===== config.mk =====
export PLATFORM = ihp-sg13g2
export DESIGN_NAME = load_store_ctrl
export DESIGN_NICKNAME = d
export VERILOG_FILES = /design/src/rtl/load_store_ctrl.sv
export SDC_FILE = /design/constraint.sdc
export NUM_CORES = 1
export LEC_CHECK = 0
export BUFFER_PORTS_ARGS = -buffer_cell sg13g2_buf_2
export CORE_MARGIN = 20
export CORE_UTILIZATION = 30
export DETAILED_ROUTE_END_ITERATION = 16
export PLACE_DENSITY = 0.58
export SLEW_MARGIN = 15
export SYNTH_ARGS = -nofsm -noshare
export SYNTH_HDL_FRONTEND = slang
export SYNTH_SLANG_ARGS = --single-unit

===== constraint.sdc =====
create_clock -name clk -period 4.9 [get_ports clk]
set_clock_uncertainty 0.05 [all_clocks]
set_input_delay 0.245 -clock clk [delete_from_list [all_inputs] [get_ports clk]]
set_output_delay 0.245 -clock clk [all_outputs]
set_load 0.02 [all_outputs]

===== src/rtl/load_store_ctrl.sv =====
// load_store_ctrl: one-at-a-time load/store sequencer in front of the
// memory address resolver, with a timeout on every access.
//
// Ports:
//   clk, reset          clock, asynchronous active-high reset
//   req_*               request from execute (valid/ready handshake)
//   resp_*              response to consumer (rdata + err, valid/ready)
//   mem_read*           resolver read port one
//   mem_wren, mem_write* resolver write port
//
// Optional feature: define LSU_MISALIGN_CHECK_EN to reject misaligned
// half/word accesses and reserved size 11 with err 10 and no strobe.

module load_store_ctrl #(
    parameter int WORD_SIZE = 32,
    parameter int TIMEOUT   = 16,
    parameter int CNT_W     = $clog2(TIMEOUT + 1)
) (
    input  logic                 clk,
    input  logic                 reset,

    input  logic                 req_valid,
    output logic                 req_ready,
    input  logic                 req_store,
    input  logic                 req_sign,
    input  logic [1:0]           req_size,
    input  logic [WORD_SIZE-1:0] req_addr,
    input  logic [WORD_SIZE-1:0] req_wdata,

    output logic                 resp_valid,
    input  logic                 resp_ready,
    output logic [WORD_SIZE-1:0] resp_rdata,
    output logic [1:0]           resp_err,

    output logic                 mem_read,
    output logic                 mem_read_sign,
    output logic [1:0]           mem_read_size,
    output logic [WORD_SIZE-1:0] mem_read_addr,
    input  logic [WORD_SIZE-1:0] mem_read_data,
    input  logic                 mem_read_valid,

    output logic                 mem_wren,
    output logic [1:0]           mem_write_size,
    output logic [WORD_SIZE-1:0] mem_write_addr,
    output logic [WORD_SIZE-1:0] mem_write_data,
    input  logic                 mem_write_valid
);

    typedef enum logic [1:0] {
        IDLE    = 2'd0,
        RD_WAIT = 2'd1,
        WR_WAIT = 2'd2,
        RESP    = 2'd3
    } state_t;

    localparam logic [1:0] ERR_OK  = 2'b00;
    localparam logic [1:0] ERR_TMO = 2'b01;
    localparam logic [1:0] ERR_MIS = 2'b10;

    state_t               state;
    state_t               state_nx;

    logic                 h_sign;
    logic [1:0]           h_size;
    logic [WORD_SIZE-1:0] h_addr;
    logic [WORD_SIZE-1:0] h_wdata;

    logic [CNT_W-1:0]     cnt;
    logic [CNT_W-1:0]     cnt_nx;
    logic [WORD_SIZE-1:0] rdata_q;
    logic [WORD_SIZE-1:0] rdata_nx;
    logic [1:0]           err_q;
    logic [1:0]           err_nx;

    logic                 accept;
    logic                 misalign;
    logic                 timed_out;

`ifdef LSU_MISALIGN_CHECK_EN
    always_comb begin
        misalign = 1'b0;
        unique case (req_size)
            2'b01:   misalign = req_addr[0];
            2'b10:   misalign = |req_addr[1:0];
            2'b11:   misalign = 1'b1;
            default: misalign = 1'b0;
        endcase
    end
`else
    assign misalign = 1'b0;
`endif

    // Held low during reset so nothing is accepted while state is forced.
    assign req_ready = (state == IDLE) && !reset;
    assign accept    = req_valid && req_ready;
    assign timed_out = (cnt == CNT_W'(TIMEOUT - 1));

    always_comb begin
        state_nx = state;
        cnt_nx   = cnt;
        rdata_nx = rdata_q;
        err_nx   = err_q;
        unique case (state)
            IDLE: begin
                if (accept) begin
                    cnt_nx   = '0;
                    rdata_nx = '0;
                    err_nx   = ERR_OK;
                    if (misalign) begin
                        err_nx   = ERR_MIS;
                        state_nx = RESP;
                    end else if (req_store) begin
                        state_nx = WR_WAIT;
                    end else begin
                        state_nx = RD_WAIT;
                    end
                end
            end
            RD_WAIT: begin
                // valid has priority over the final timeout cycle
                if (mem_read_valid) begin
                    rdata_nx = mem_read_data;
                    err_nx   = ERR_OK;
                    state_nx = RESP;
                end else if (timed_out) begin
                    rdata_nx = '0;
                    err_nx   = ERR_TMO;
                    state_nx = RESP;
                end else begin
                    cnt_nx = cnt + CNT_W'(1);
                end
            end
            WR_WAIT: begin
                if (mem_write_valid) begin
                    rdata_nx = '0;
                    err_nx   = ERR_OK;
                    state_nx = RESP;
                end else if (timed_out) begin
                    rdata_nx = '0;
                    err_nx   = ERR_TMO;
                    state_nx = RESP;
                end else begin
                    cnt_nx = cnt + CNT_W'(1);
                end
            end
            RESP: begin
                if (resp_ready) begin
                    state_nx = IDLE;
                end
            end
            default: state_nx = IDLE;
        endcase
    end

    always_ff @(posedge clk or posedge reset) begin
        if (reset) begin
            state   <= IDLE;
            cnt     <= '0;
            rdata_q <= '0;
            err_q   <= ERR_OK;
        end else begin
            state   <= state_nx;
            cnt     <= cnt_nx;
            rdata_q <= rdata_nx;
            err_q   <= err_nx;
        end
    end

    always_ff @(posedge clk or posedge reset) begin
        if (reset) begin
            h_sign  <= 1'b0;
            h_size  <= 2'b00;
            h_addr  <= '0;
            h_wdata <= '0;
        end else if (accept) begin
            h_sign  <= req_sign;
            h_size  <= req_size;
            h_addr  <= req_addr;
            h_wdata <= req_wdata;
        end
    end

    assign resp_valid = (state == RESP);
    assign resp_rdata = rdata_q;
    assign resp_err   = err_q;

    // Buses are zeroed whenever their strobe is low.
    assign mem_read      = (state == RD_WAIT);
    assign mem_read_sign = mem_read & h_sign;
    assign mem_read_size = mem_read ? h_size : 2'b00;
    assign mem_read_addr = mem_read ? h_addr : '0;

    assign mem_wren       = (state == WR_WAIT);
    assign mem_write_size = mem_wren ? h_size : 2'b00;
    assign mem_write_addr = mem_wren ? h_addr : '0;
    assign mem_write_data = mem_wren ? h_wdata : '0;

endmodule


==> summary.txt, run 1 <==
==================================================================================
Antenna violation net count after detailed routing                               0
Count of inserted tapcells                                                       0
Depth of the CTS H-tree                                                          4
Cell seen most often among critical-path stages                              buf_1
Mapped Area                                                             9040 sq um
YS warnings                                                                      1
Metal2 Routed Length                                                  11400 microns
Portion of synthesized cell area occupied by the leading cell type           0.585
DIE HEIGHT                                                             214 microns
Synthesized instance count                                                     467
Overall routing resource usage                                              0.0638
Maximum clock frequency                                                    457 MHz
Largest stage delay, worst path                                            0.29 ns
CP arrival                                                                 1.89 ns
Clock insertion delay at the later pin of the skew report                  0.30 ns
Peak supply drop                                                           3.01 mV
Worst setup path class                                                flip-flop to output pin
Routing usage on Metal3                                                      0.106
Most used DFF post-synth                                                  dfrbpq_1
Final worst-path cycle share                                                 0.447
Worst path cell trace                                                 buf_1 > nor2b_1 > buf_1 > buf_1 > buf_1 > buf_1 > and2_1 > buf_2
Placer Congestion                                                            0.588
TritonCTS clock tree                                                          done
Routed length on Metal4                                                325 microns
Initial core utilization                                                     0.307
Global routing Metal2 resource utilization                                   0.153
Endpoints failing hold                                                           0
Max-slew violation count                                                         0
Total of fill cells in the finished design                                    1810
Clk buf depth                                                                    2
Post-detail-place hpwl                                                18400 microns
# clock sinks                                                                  108
Total CTS buffers                                                               17
Top cells by area in the synthesized netlist                          dfrbpq_1 (59%), mux2_1 (14%), and2_1 (11%)
Placement Rows                                                                  45
Router iterations before antenna repair                                          4
Final global-route overflow total                                                0
Via count of the routed design                                                4000
Portion of the post-synthesis area used by sequential elements               0.585
Seq cells post-synth                                                           108
Number of antenna violations at the first check in global routing                0
Largest net degree at the start of global routing                               17
Final wirelength                                                      21900 microns
Failing checks                                                        fanout limit
Metal3 Wirelength                                                     10200 microns
Outcome                                                               finished with violations
Number of nets in the layout                                                   858
Static Leakage                                                             1170 nW
Root Driver                                                                  buf_8
Pins over their fanout limit                                                     1
Commonest non-fill, non-tap cells in the layout                       buf_2 (244), dfrbpq_1 (108), and2_1 (105), mux2_1 (69), buf_1 (52)
Number of gates given a new drive strength after cts                             0
Synth-to-Final Area Change                                                   33.8%
Final Critical Period                                                      2.19 ns
Worst Hold Class                                                      input pin to flip-flop
Unrepaired setup endpoints after global routing                                 no
Category of the worst setup path capture point                          output pin
Power per Cell Area                                                    318 nW/um^2
Post CTS Setup Buffer Count                                                      0
Transition time at the pin with the least slew margin                     0.323 ns
Aggregate negative setup slack                                                0 ns
Worst slew slack as a fraction of its limit                                  0.871
I/O pin total                                                                  245
Setup violation total in the final timing report                                 0
Metal4 track utilization from global routing                              0.000881
# DRC                                                                            0
Number of hold buffers added after cts                                           0
Layer carrying the most global-route usage                                  Metal2
Required @ worst endpoint                                                  4.61 ns
Number of inserted diodes                                                        0
Maxcap violations                                                                0
Average size of a mapped cell                                           19.4 sq um
Wire length of the first global-routing pass                          32200 microns
Post-DR vias/cell                                                             5.31
Non-filler cells, final                                                        754
Synthesized Nets                                                               573
Commonest non-fill, non-tap cell in the layout                               buf_2
Sequential cell area                                                    5290 sq um
Share of final-layout standard cells stronger than drive strength 1          0.351
Floorplan die width                                                    214 microns
Post-Place Setup Slack                                                     3.00 ns
Buffers added on ports                                                         244
Final critical-path setup slack                                            2.71 ns
Multi-input logic area                                                  3230 sq um
Launching element type of the critical path                              flip-flop
Core Region                                                            29500 sq um
Placed Cells incl. Taps                                                        733
Clock slew seen by the registers of the worst setup and hold paths         0.03 ns
Post-synth top area cell                                                  dfrbpq_1
Max Fanout on Critical Path                                                      8
Max stage delay cell, worst path                                           nor2b_1
Yosys cell types                                                                25
Overall power after layout                                               0.00385 W
Vias in the first global route                                                4469
Die ar.                                                                45600 sq um
Average routed wire per standard cell                                 29.1 microns
DRC violation total after the first TritonRoute iteration                      151
==================================================================================
-- per-stage QoR --
stage / area (sq um) / hold WS [ns] / util
floorplan: 9040 / 0.217 / -
global placement: 11300 / 0.220 / 0.384
detailed placement: 11300 / 0.228 / 0.384
CTS: 12100 / 0.0294 / 0.410
global route: 12100 / 0.0314 / 0.410
finish: 12100 / 0.0500 / 0.410
-- worst paths after layout --
path	slack (ns)	endpoint	from	cells after the start
setup / recovery	2.71	mem_write_addr[28]	state[1]$_DFFE_PP0P_	8
hold / removal	0.05	resp_rdata[11]$_DFFE_PP0P_	mem_read_data[11]	3
setup reg to reg	3.02	h_sign$_DFFE_PP0P_	state[1]$_DFFE_PP0P_	8
hold reg to reg	0.24	resp_err[1]$_DFFE_PP0P_	resp_err[1]$_DFFE_PP0P_	1
max in group asynchronous	3.43	h_addr[29]$_DFFE_PP0P_	reset	7
min in group asynchronous	0.23	state[1]$_DFFE_PP0P_	reset	2
-- flip-flops by register name, indices dropped and copies added, names as in the netlist --
register / cells
resp_err: 2
h_sign: 1
h_addr: 32
resp_rdata: 32
cnt: 5
h_wdata: 32
state: 2
h_size: 2
-- kinds of logic (layout without fill, tap and decap cells) --
group,count (synthesis),after routing,share of synthesized area
compound gates,52,52,0.0548
buf+inv,69,356,0.0578
flops,108,108,0.585
mux,69,69,0.138
simple gates,169,169,0.164
-- worst max-delay path, delay by kind of cell (launching register included) --
family                 cells  cell delay, ns
buffers and inverters      6            0.95
flip-flops                 1            0.22
AND/OR/NAND/NOR            2            0.41
-- cells in the mapped netlist (4+ instances only) --
master,number
dfrbpq_1,108
and2_1,105
mux2_1,69
nand2_1,41
inv_1,38
o21ai_1,37
buf_1,18
a21oi_1,10
buf_2,6
nor2b_1,6
buf_8,4
nor2_1,4
-- cell type report --
| cell class | count | area share |
|---|---|---|
| Clock buffer | 17 | 0.0620 |
| Clock inverter | 4 | 0.00180 |
| Inverter | 39 | 0.0177 |
| Multi-Input combinational cell | 290 | 0.267 |
| Sequential cell | 108 | 0.438 |
| Timing Repair Buffer | 296 | 0.214 |
-- report_power, final --
part | total, W | internal (W) | switching, W
registers | 0.00189 | 0.00174 | 0.000155
clock network | 0.000741 | 0.000491 | 0.000249
logic | 0.00122 | 0.000558 | 0.000657
-- metal layers --
metal	up-vias	part of all wire
Metal1	2157	-
Metal2	1794	0.52
Metal3	47	0.47
Metal4	2	0.015
Metal5	-	0.00037
(Power assumes the default switching activity.)
==> run 2: changes to the inputs <==
==> constraint.sdc (replaced) <==
create_clock -name clk -period 2.1 [get_ports clk]
set_clock_uncertainty 0.05 [all_clocks]
set_input_delay 0.105 -clock clk [delete_from_list [all_inputs] [get_ports clk]]
set_output_delay 0.105 -clock clk [all_outputs]
set_load 0.02 [all_outputs]
==> summary.txt, run 2 (synthesis gave the netlist of run 1 again) <==
====================================================================================
Outcome                                                                 finished with violations
Failing checks                                                          fanout limit
Max stage delay cell, worst path                                             nor2b_1
Transition time at the pin with the least slew margin                       0.362 ns   +0.0384 ns
Unrepaired setup endpoints after global routing                                   no
Static Leakage                                                               1100 nW   -5.7%
Total CTS buffers                                                                 17   unchanged
Aggregate negative setup slack                                                  0 ns   unchanged
Final global-route overflow total                                                  0   unchanged
Die ar.                                                                  45600 sq um   unchanged
Commonest non-fill, non-tap cell in the layout                                 buf_2
Count of buffering cells on the critical path with inverters included              4   -2
Total of fill cells in the finished design                                      1699   -6.1%
Wire length of the first global-routing pass                            35700 microns   +11%
Placer Congestion                                                              0.589   about the same
Endpoints failing hold                                                             0   unchanged
Depth of the worst register-to-register path                                       7   -1
Antenna violation net count after detailed routing                                 0   unchanged
Number of antenna violations at the first check in global routing                  0   unchanged
TritonCTS clock tree                                                            done
Cell seen most often among critical-path stages                                buf_1
CP arrival                                                                   1.63 ns   -0.26 ns
# DRC                                                                              0   unchanged
Peak supply drop                                                             6.82 mV   +130%
Clk buf depth                                                                      2   unchanged
Share of final-layout standard cells stronger than drive strength 1            0.314   -0.0375
Clock slew seen by the registers of the worst setup and hold paths           0.03 ns   about the same
Largest net degree at the start of global routing                                 17   unchanged
Vias in the first global route                                                  4972   +11%
Core Region                                                              29500 sq um   unchanged
Synth-to-Final Area Change                                                     52.4%
Final wirelength                                                        23800 microns   +8.8%
Overall routing resource usage                                                0.0693   +0.00558
Kind of cell adding the most delay to the critical path                 buffers and inverters
Number of inserted diodes                                                          0   unchanged
Pins over their fanout limit                                                       1   unchanged
Max Fanout on Critical Path                                                        8   unchanged
Critical path depth in cells                                                       6   -2
Root Driver                                                                    buf_8
Average routed wire per standard cell                                   27.7 microns   -4.6%
Count of inserted tapcells                                                         0   unchanged
Initial core utilization                                                       0.307   unchanged
I/O pin total                                                                    245   unchanged
Commonest non-fill, non-tap cells in the layout                         buf_2 (247), dfrbpq_1 (108), and2_1 (105), dlygate4sd3_1 (99), mux2_1 (69)
Launching element type of the critical path                                flip-flop
Floorplan die width                                                      214 microns   unchanged
Worst setup path class                                                  flip-flop to output pin
Buffers added on ports                                                           244   unchanged
Post-DR vias/cell                                                               5.21   -1.9%
# clock sinks                                                                    108   unchanged
Largest stage delay, worst path                                              0.31 ns   +0.02 ns
Via count of the routed design                                                  4477   +12%
Worst Hold Class                                                        input pin to flip-flop
Hold Crit Start                                                           resp_ready
Clock insertion delay at the later pin of the skew report                    0.30 ns   about the same
Category of the worst setup path capture point                            output pin
Maximum clock frequency                                                      561 MHz
DIE HEIGHT                                                               214 microns   unchanged
Depth of the CTS H-tree                                                            4   unchanged
Post-detail-place hpwl                                                  18700 microns   +1.5%
Number of nets in the layout                                                     964   +12%
Number of gates given a new drive strength after cts                               0   unchanged
Final critical-path setup slack                                             0.318 ns   -2.39 ns
First element of the critical path                                      state[1]$_DFFE_PP0P_
Setup violation total in the final timing report                                   0   unchanged
Required @ worst endpoint                                                    1.95 ns   -2.66 ns
Max-slew violation count                                                           0   unchanged
Hold depth                                                                         4   +1
Router iterations before antenna repair                                            4   unchanged
Maxcap violations                                                                  0   unchanged
Worst flop-to-flop path startpoint                                      state[1]$_DFFE_PP0P_
Final worst-path cycle share                                                   0.849
Final Critical Period                                                        1.78 ns
Post-Place Setup Slack                                                      0.507 ns   -2.49 ns
Placement Rows                                                                    45   unchanged
Worst slew slack as a fraction of its limit                                    0.856   -0.0153
Power per Cell Area                                                      663 nW/um^2   +110%
DRC violation total after the first TritonRoute iteration                        146   -3.3%
Worst path cell trace                                                   buf_1 > nor2b_1 > buf_1 > buf_1 > and2_1 > buf_2
====================================================================================
-- run 2: per-layer routing --
metal,track usage,wire (microns)
Metal5,0,0
Metal4,0,63
Metal3,0.113,10900
Metal2,0.170,12900
-- run 2: worst min-delay path: stages --
cell and delay, ns:
buf_2 0.05, nand2_1 0.08, nand2_1 0.06, o21ai_1 0.05
-- run 2: final timing paths --
path                                              endpoint  slack (ns)
worst min register to register     resp_err[1]$_DFFE_PP0P_        0.23
max in group asynchronous           h_wdata[5]$_DFFE_PP0P_        1.33
worst max-delay path                      mem_read_size[0]        0.32
min in group asynchronous        resp_rdata[0]$_DFFE_PP0P_        0.20
worst min-delay path                  state[0]$_DFFE_PP0P_        0.02
worst max register to register  resp_rdata[13]$_DFFE_PP0P_        0.51
-- run 2: what timing repair did --
item,CTS,global route
setup buffers,0,0
hold endpoints to repair,99,0
endpoints found under the setup margin,0,0
hold buffers,99,0
-- run 2: layout make-up --
class	instances	area, sq um	share of cell area
Timing Repair Buffer	402	4270	0.310
Multi-Input combinational cell	290	3230	0.234
Clock buffer	17	749	0.0544
Sequential cell	108	5290	0.384
Inverter	39	216	0.0157
Clock inverter	4	21.8	0.00158
-- run 2: stage by stage --
| step | util | power [W] | instance area, sq um | std cells | hold WS [ns] |
|---|---|---|---|---|---|
| 2_1_floorplan | - | 0.00621 | 9040 | 467 | 0.151 |
| 3_5_place_dp | 0.386 | 0.00734 | 11400 | 740 | 0.220 |
| 3_3_place_gp | 0.386 | 0.00729 | 11400 | 740 | 0.216 |
| 5_1_grt | 0.467 | 0.00961 | 13800 | 860 | 0.0201 |
| 6_report | 0.467 | 0.00913 | 13800 | 860 | 0.0247 |
| 4_1_cts | 0.467 | 0.00921 | 13800 | 860 | 0.0140 |
-- run 2: power by group --
group,internal (W),switching (W)
logic,0.00141,0.00158
registers,0.00405,0.000359
clock network,0.00115,0.000571
total,0.00661,0.00251
==> run 3: changes to the inputs <==
--- a/config.mk
+++ b/config.mk
@@ -9,7 +9,7 @@
 export CORE_MARGIN = 20
 export CORE_UTILIZATION = 30
 export DETAILED_ROUTE_END_ITERATION = 16
-export PLACE_DENSITY = 0.58
+export PLACE_DENSITY = 0.61
 export SLEW_MARGIN = 15
 export SYNTH_ARGS = -nofsm -noshare
 export SYNTH_HDL_FRONTEND = slang
==> constraint.sdc (replaced) <==
create_clock -name clk -period 1.5 [get_ports clk]
set_clock_uncertainty 0.05 [all_clocks]
set_input_delay 0.075 -clock clk [delete_from_list [all_inputs] [get_ports clk]]
set_output_delay 0.075 -clock clk [all_outputs]
set_load 0.02 [all_outputs]
==> summary.txt, run 3 (synthesis gave the netlist of run 1 again) <==
==================================================================================
I/O pin total                                                                  245   unchanged
Fraction of power spent switching nets                                       0.274   -0.00162
Final worst-path cycle share                                                 0.915
Core Region                                                            29500 sq um   unchanged
Number of inserted diodes                                                        0   unchanged
Share of final-layout standard cells stronger than drive strength 1          0.327   +0.0129
R2R setup slack                                                            0.20 ns   -0.31 ns
Failing checks                                                        fanout limit
Transition time at the pin with the least slew margin                     0.233 ns   -0.129 ns
Unrepaired setup endpoints after global routing                                yes
# clock sinks                                                                  108   unchanged
Wire length of the first global-routing pass                          35000 microns   -1.8%
Maxcap violations                                                                0   unchanged
Max stage delay cell, worst path                                          dfrbpq_1
Required @ worst endpoint                                                  1.37 ns   -0.58 ns
Clk buf depth                                                                    2   unchanged
Clock group share of total power                                             0.187   about the same
CP arrival                                                                 1.25 ns   -0.38 ns
Endpoints failing hold                                                           0   unchanged
# DRC                                                                            0   unchanged
Maximum clock frequency                                                    729 MHz
Peak supply drop                                                           18.4 mV   +170%
Synth-to-Final Area Change                                                   55.3%
Placed Cells incl. Taps                                                        749   +1.2%
Vias in the first global route                                                4893   -1.6%
Antenna violation net count after detailed routing                               0   unchanged
Commonest non-fill, non-tap cells in the layout                       buf_2 (256), dfrbpq_1 (108), and2_1 (105), dlygate4sd3_1 (105), mux2_1 (69)
Final wirelength                                                      23900 microns   +0.44%
Via count of the routed design                                                4480   +0.067%
Average routed wire per standard cell                                 27.3 microns   -1.3%
Design internal power                                                    0.00941 W   +42%
Count of inserted tapcells                                                       0   unchanged
Worst setup path class                                                flip-flop to output pin
Outcome                                                               finished with violations
Static Leakage                                                             1100 nW   about the same
Depth of the worst register-to-register path                                     6   -1
Max-slew violation count                                                         0   unchanged
Commonest non-fill, non-tap cell in the layout                               buf_2
Aggregate negative setup slack                                                0 ns   unchanged
Capture endpoint of the worst hold path                               state[0]$_DFFE_PP0P_
Largest stage delay, worst path                                            0.20 ns   -0.11 ns
Total CTS buffers                                                               17   unchanged
Launching element type of the critical path                              flip-flop
TritonCTS clock tree                                                          done
Worst slew slack as a fraction of its limit                                  0.907   +0.0513
Overall routing resource usage                                              0.0686   -0.000772
Depth of the CTS H-tree                                                          4   unchanged
Setup violation total in the final timing report                                 0   unchanged
Max Fanout on Critical Path                                                      8   unchanged
Layer carrying the most global-route usage                                  Metal2
End of the worst register-to-register path                            resp_rdata[18]$_DFFE_PP0P_
Buffers added on ports                                                         244   unchanged
Initial core utilization                                                     0.307   unchanged
Number of nets in the layout                                                   979   +1.6%
Router iterations before antenna repair                                          4   unchanged
Number of antenna violations at the first check in global routing                0   unchanged
Clock slew seen by the registers of the worst setup and hold paths         0.03 ns   about the same
Clock insertion delay at the later pin of the skew report                  0.30 ns   about the same
Placer Congestion                                                            0.576   -2.1%
Pins over their fanout limit                                                     1   unchanged
Total of fill cells in the finished design                                    1639   -3.5%
Power per Cell Area                                                    923 nW/um^2   +39%
Category of the worst setup path capture point                          output pin
Root Driver                                                                  buf_8
DIE HEIGHT                                                             214 microns   unchanged
Non-filler cells, final                                                        875   +1.7%
Global routing Metal2 resource utilization                                   0.170   -0.000196
Final Critical Period                                                      1.37 ns
Placement Rows                                                                  45   unchanged
Post-DR vias/cell                                                             5.12   -1.6%
DRC violation total after the first TritonRoute iteration                      180   +23%
Worst path cell trace                                                 buf_2 > nor2b_2 > buf_4 > buf_2 > and2_1 > buf_2
Sequential cell area                                                    5290 sq um   unchanged
Die ar.                                                                45600 sq um   unchanged
Post-detail-place hpwl                                                18000 microns   -3.6%
Worst Hold Class                                                      input pin to flip-flop
Net Sw Power                                                             0.00355 W   +41%
Worst flop-to-flop path startpoint                                    cnt[0]$_DFFE_PP0P_
Largest net degree at the start of global routing                               17   unchanged
Floorplan die width                                                    214 microns   unchanged
Part of the power in combinational logic                                     0.337   +0.009
Routing usage on Metal3                                                      0.111   -0.00258
Final-layout worst hold slack                                            0.0800 ns   +0.0553 ns
Metal4 track utilization from global routing                                     0   unchanged
Hold depth                                                                       5   +1
Cell seen most often among critical-path stages                              buf_2
Final global-route overflow total                                                0   unchanged
Multi-input logic area                                                  3230 sq um   +0.11%
Sequential share of power                                                    0.476   -0.007
Hold Crit Start                                                          req_valid
==================================================================================
-- run 3: changes by cell type in the layout (fill, tap and decap cells not counted), sizes merged --
cell | before | now
buf | 320 | 329
dlygate4sd3 | 99 | 105
-- run 3: area by class of cell --
| cell class | count | area share |
|---|---|---|
| Clock buffer | 17 | 0.0534 |
| Clock inverter | 4 | 0.00155 |
| Inverter | 39 | 0.0154 |
| Multi-Input combinational cell | 290 | 0.230 |
| Sequential cell | 108 | 0.377 |
| Timing Repair Buffer | 417 | 0.323 |
-- run 3: power by group through the flow --
stage | sequential [W] | clock (W) | combinational (W)
after CTS | 0.00619 | 0.00249 | 0.00434
after global placement | 0.00622 | 0 | 0.00409
after floorplan | 0.00622 | 0 | 0.00248
final | 0.00617 | 0.00242 | 0.00436
after global routing | 0.00630 | 0.00258 | 0.00473
after detailed placement | 0.00622 | 0 | 0.00411
-- run 3: layer usage --
| layer | vias to the layer above | routed length [microns] |
|---|---|---|
| Metal1 | 2411 | - |
| Metal4 | 0 | 184 |
| Metal2 | 2028 | 12900 |
| Metal5 | - | 0 |
| Metal3 | 41 | 10800 |
-- run 3: stage by stage --
stage / cell area (sq um) / worst slack [ns] / util / total power, W
after floorplan: 9040 / 0.222 / - / 0.00870
after global placement: 11500 / 0.253 / 0.390 / 0.0103
after detailed placement: 11500 / 0.196 / 0.390 / 0.0103
after CTS: 14000 / 0.00594 / 0.475 / 0.0130
after global routing: 14000 / -0.00464 / 0.476 / 0.0136
final: 14000 / 0.128 / 0.476 / 0.0130
-- run 3: worst max path at each step --
stage	startpoint	to	slack (ns)	depth (start not counted)
3_3_place_gp	cnt[0]$_DFFE_PP0P_	resp_rdata[18]$_DFFE_PP0P_	0.25	6
4_1_cts	state[1]$_DFFE_PP0P_	mem_write_data[0]	0.006	6
2_1_floorplan	reset	cnt[0]$_DFFE_PP0P_	0.22	1
6_report	state[1]$_DFFE_PP0P_	mem_write_addr[26]	0.13	6
3_5_place_dp	cnt[0]$_DFFE_PP0P_	resp_rdata[18]$_DFFE_PP0P_	0.20	6
5_1_grt	state[1]$_DFFE_PP0P_	mem_write_data[19]	-0.005	6
-- run 3: critical path, delay by kind of cell (launching register included) --
family / cells / cell delay [ns]
flops: 1 / 0.20
buf+inv: 4 / 0.50
simple gates: 2 / 0.25
-- run 3: what timing repair did --
| action | 4_1_cts | 5_1_grt |
|---|---|---|
| setup endpoints to repair | 82 | 96 |
| setup buffers | 0 | 0 |
| hold buffers | 105 | 0 |
| hold endpoints to repair | 103 | 0 |
| resized for setup | 8 | 9 |
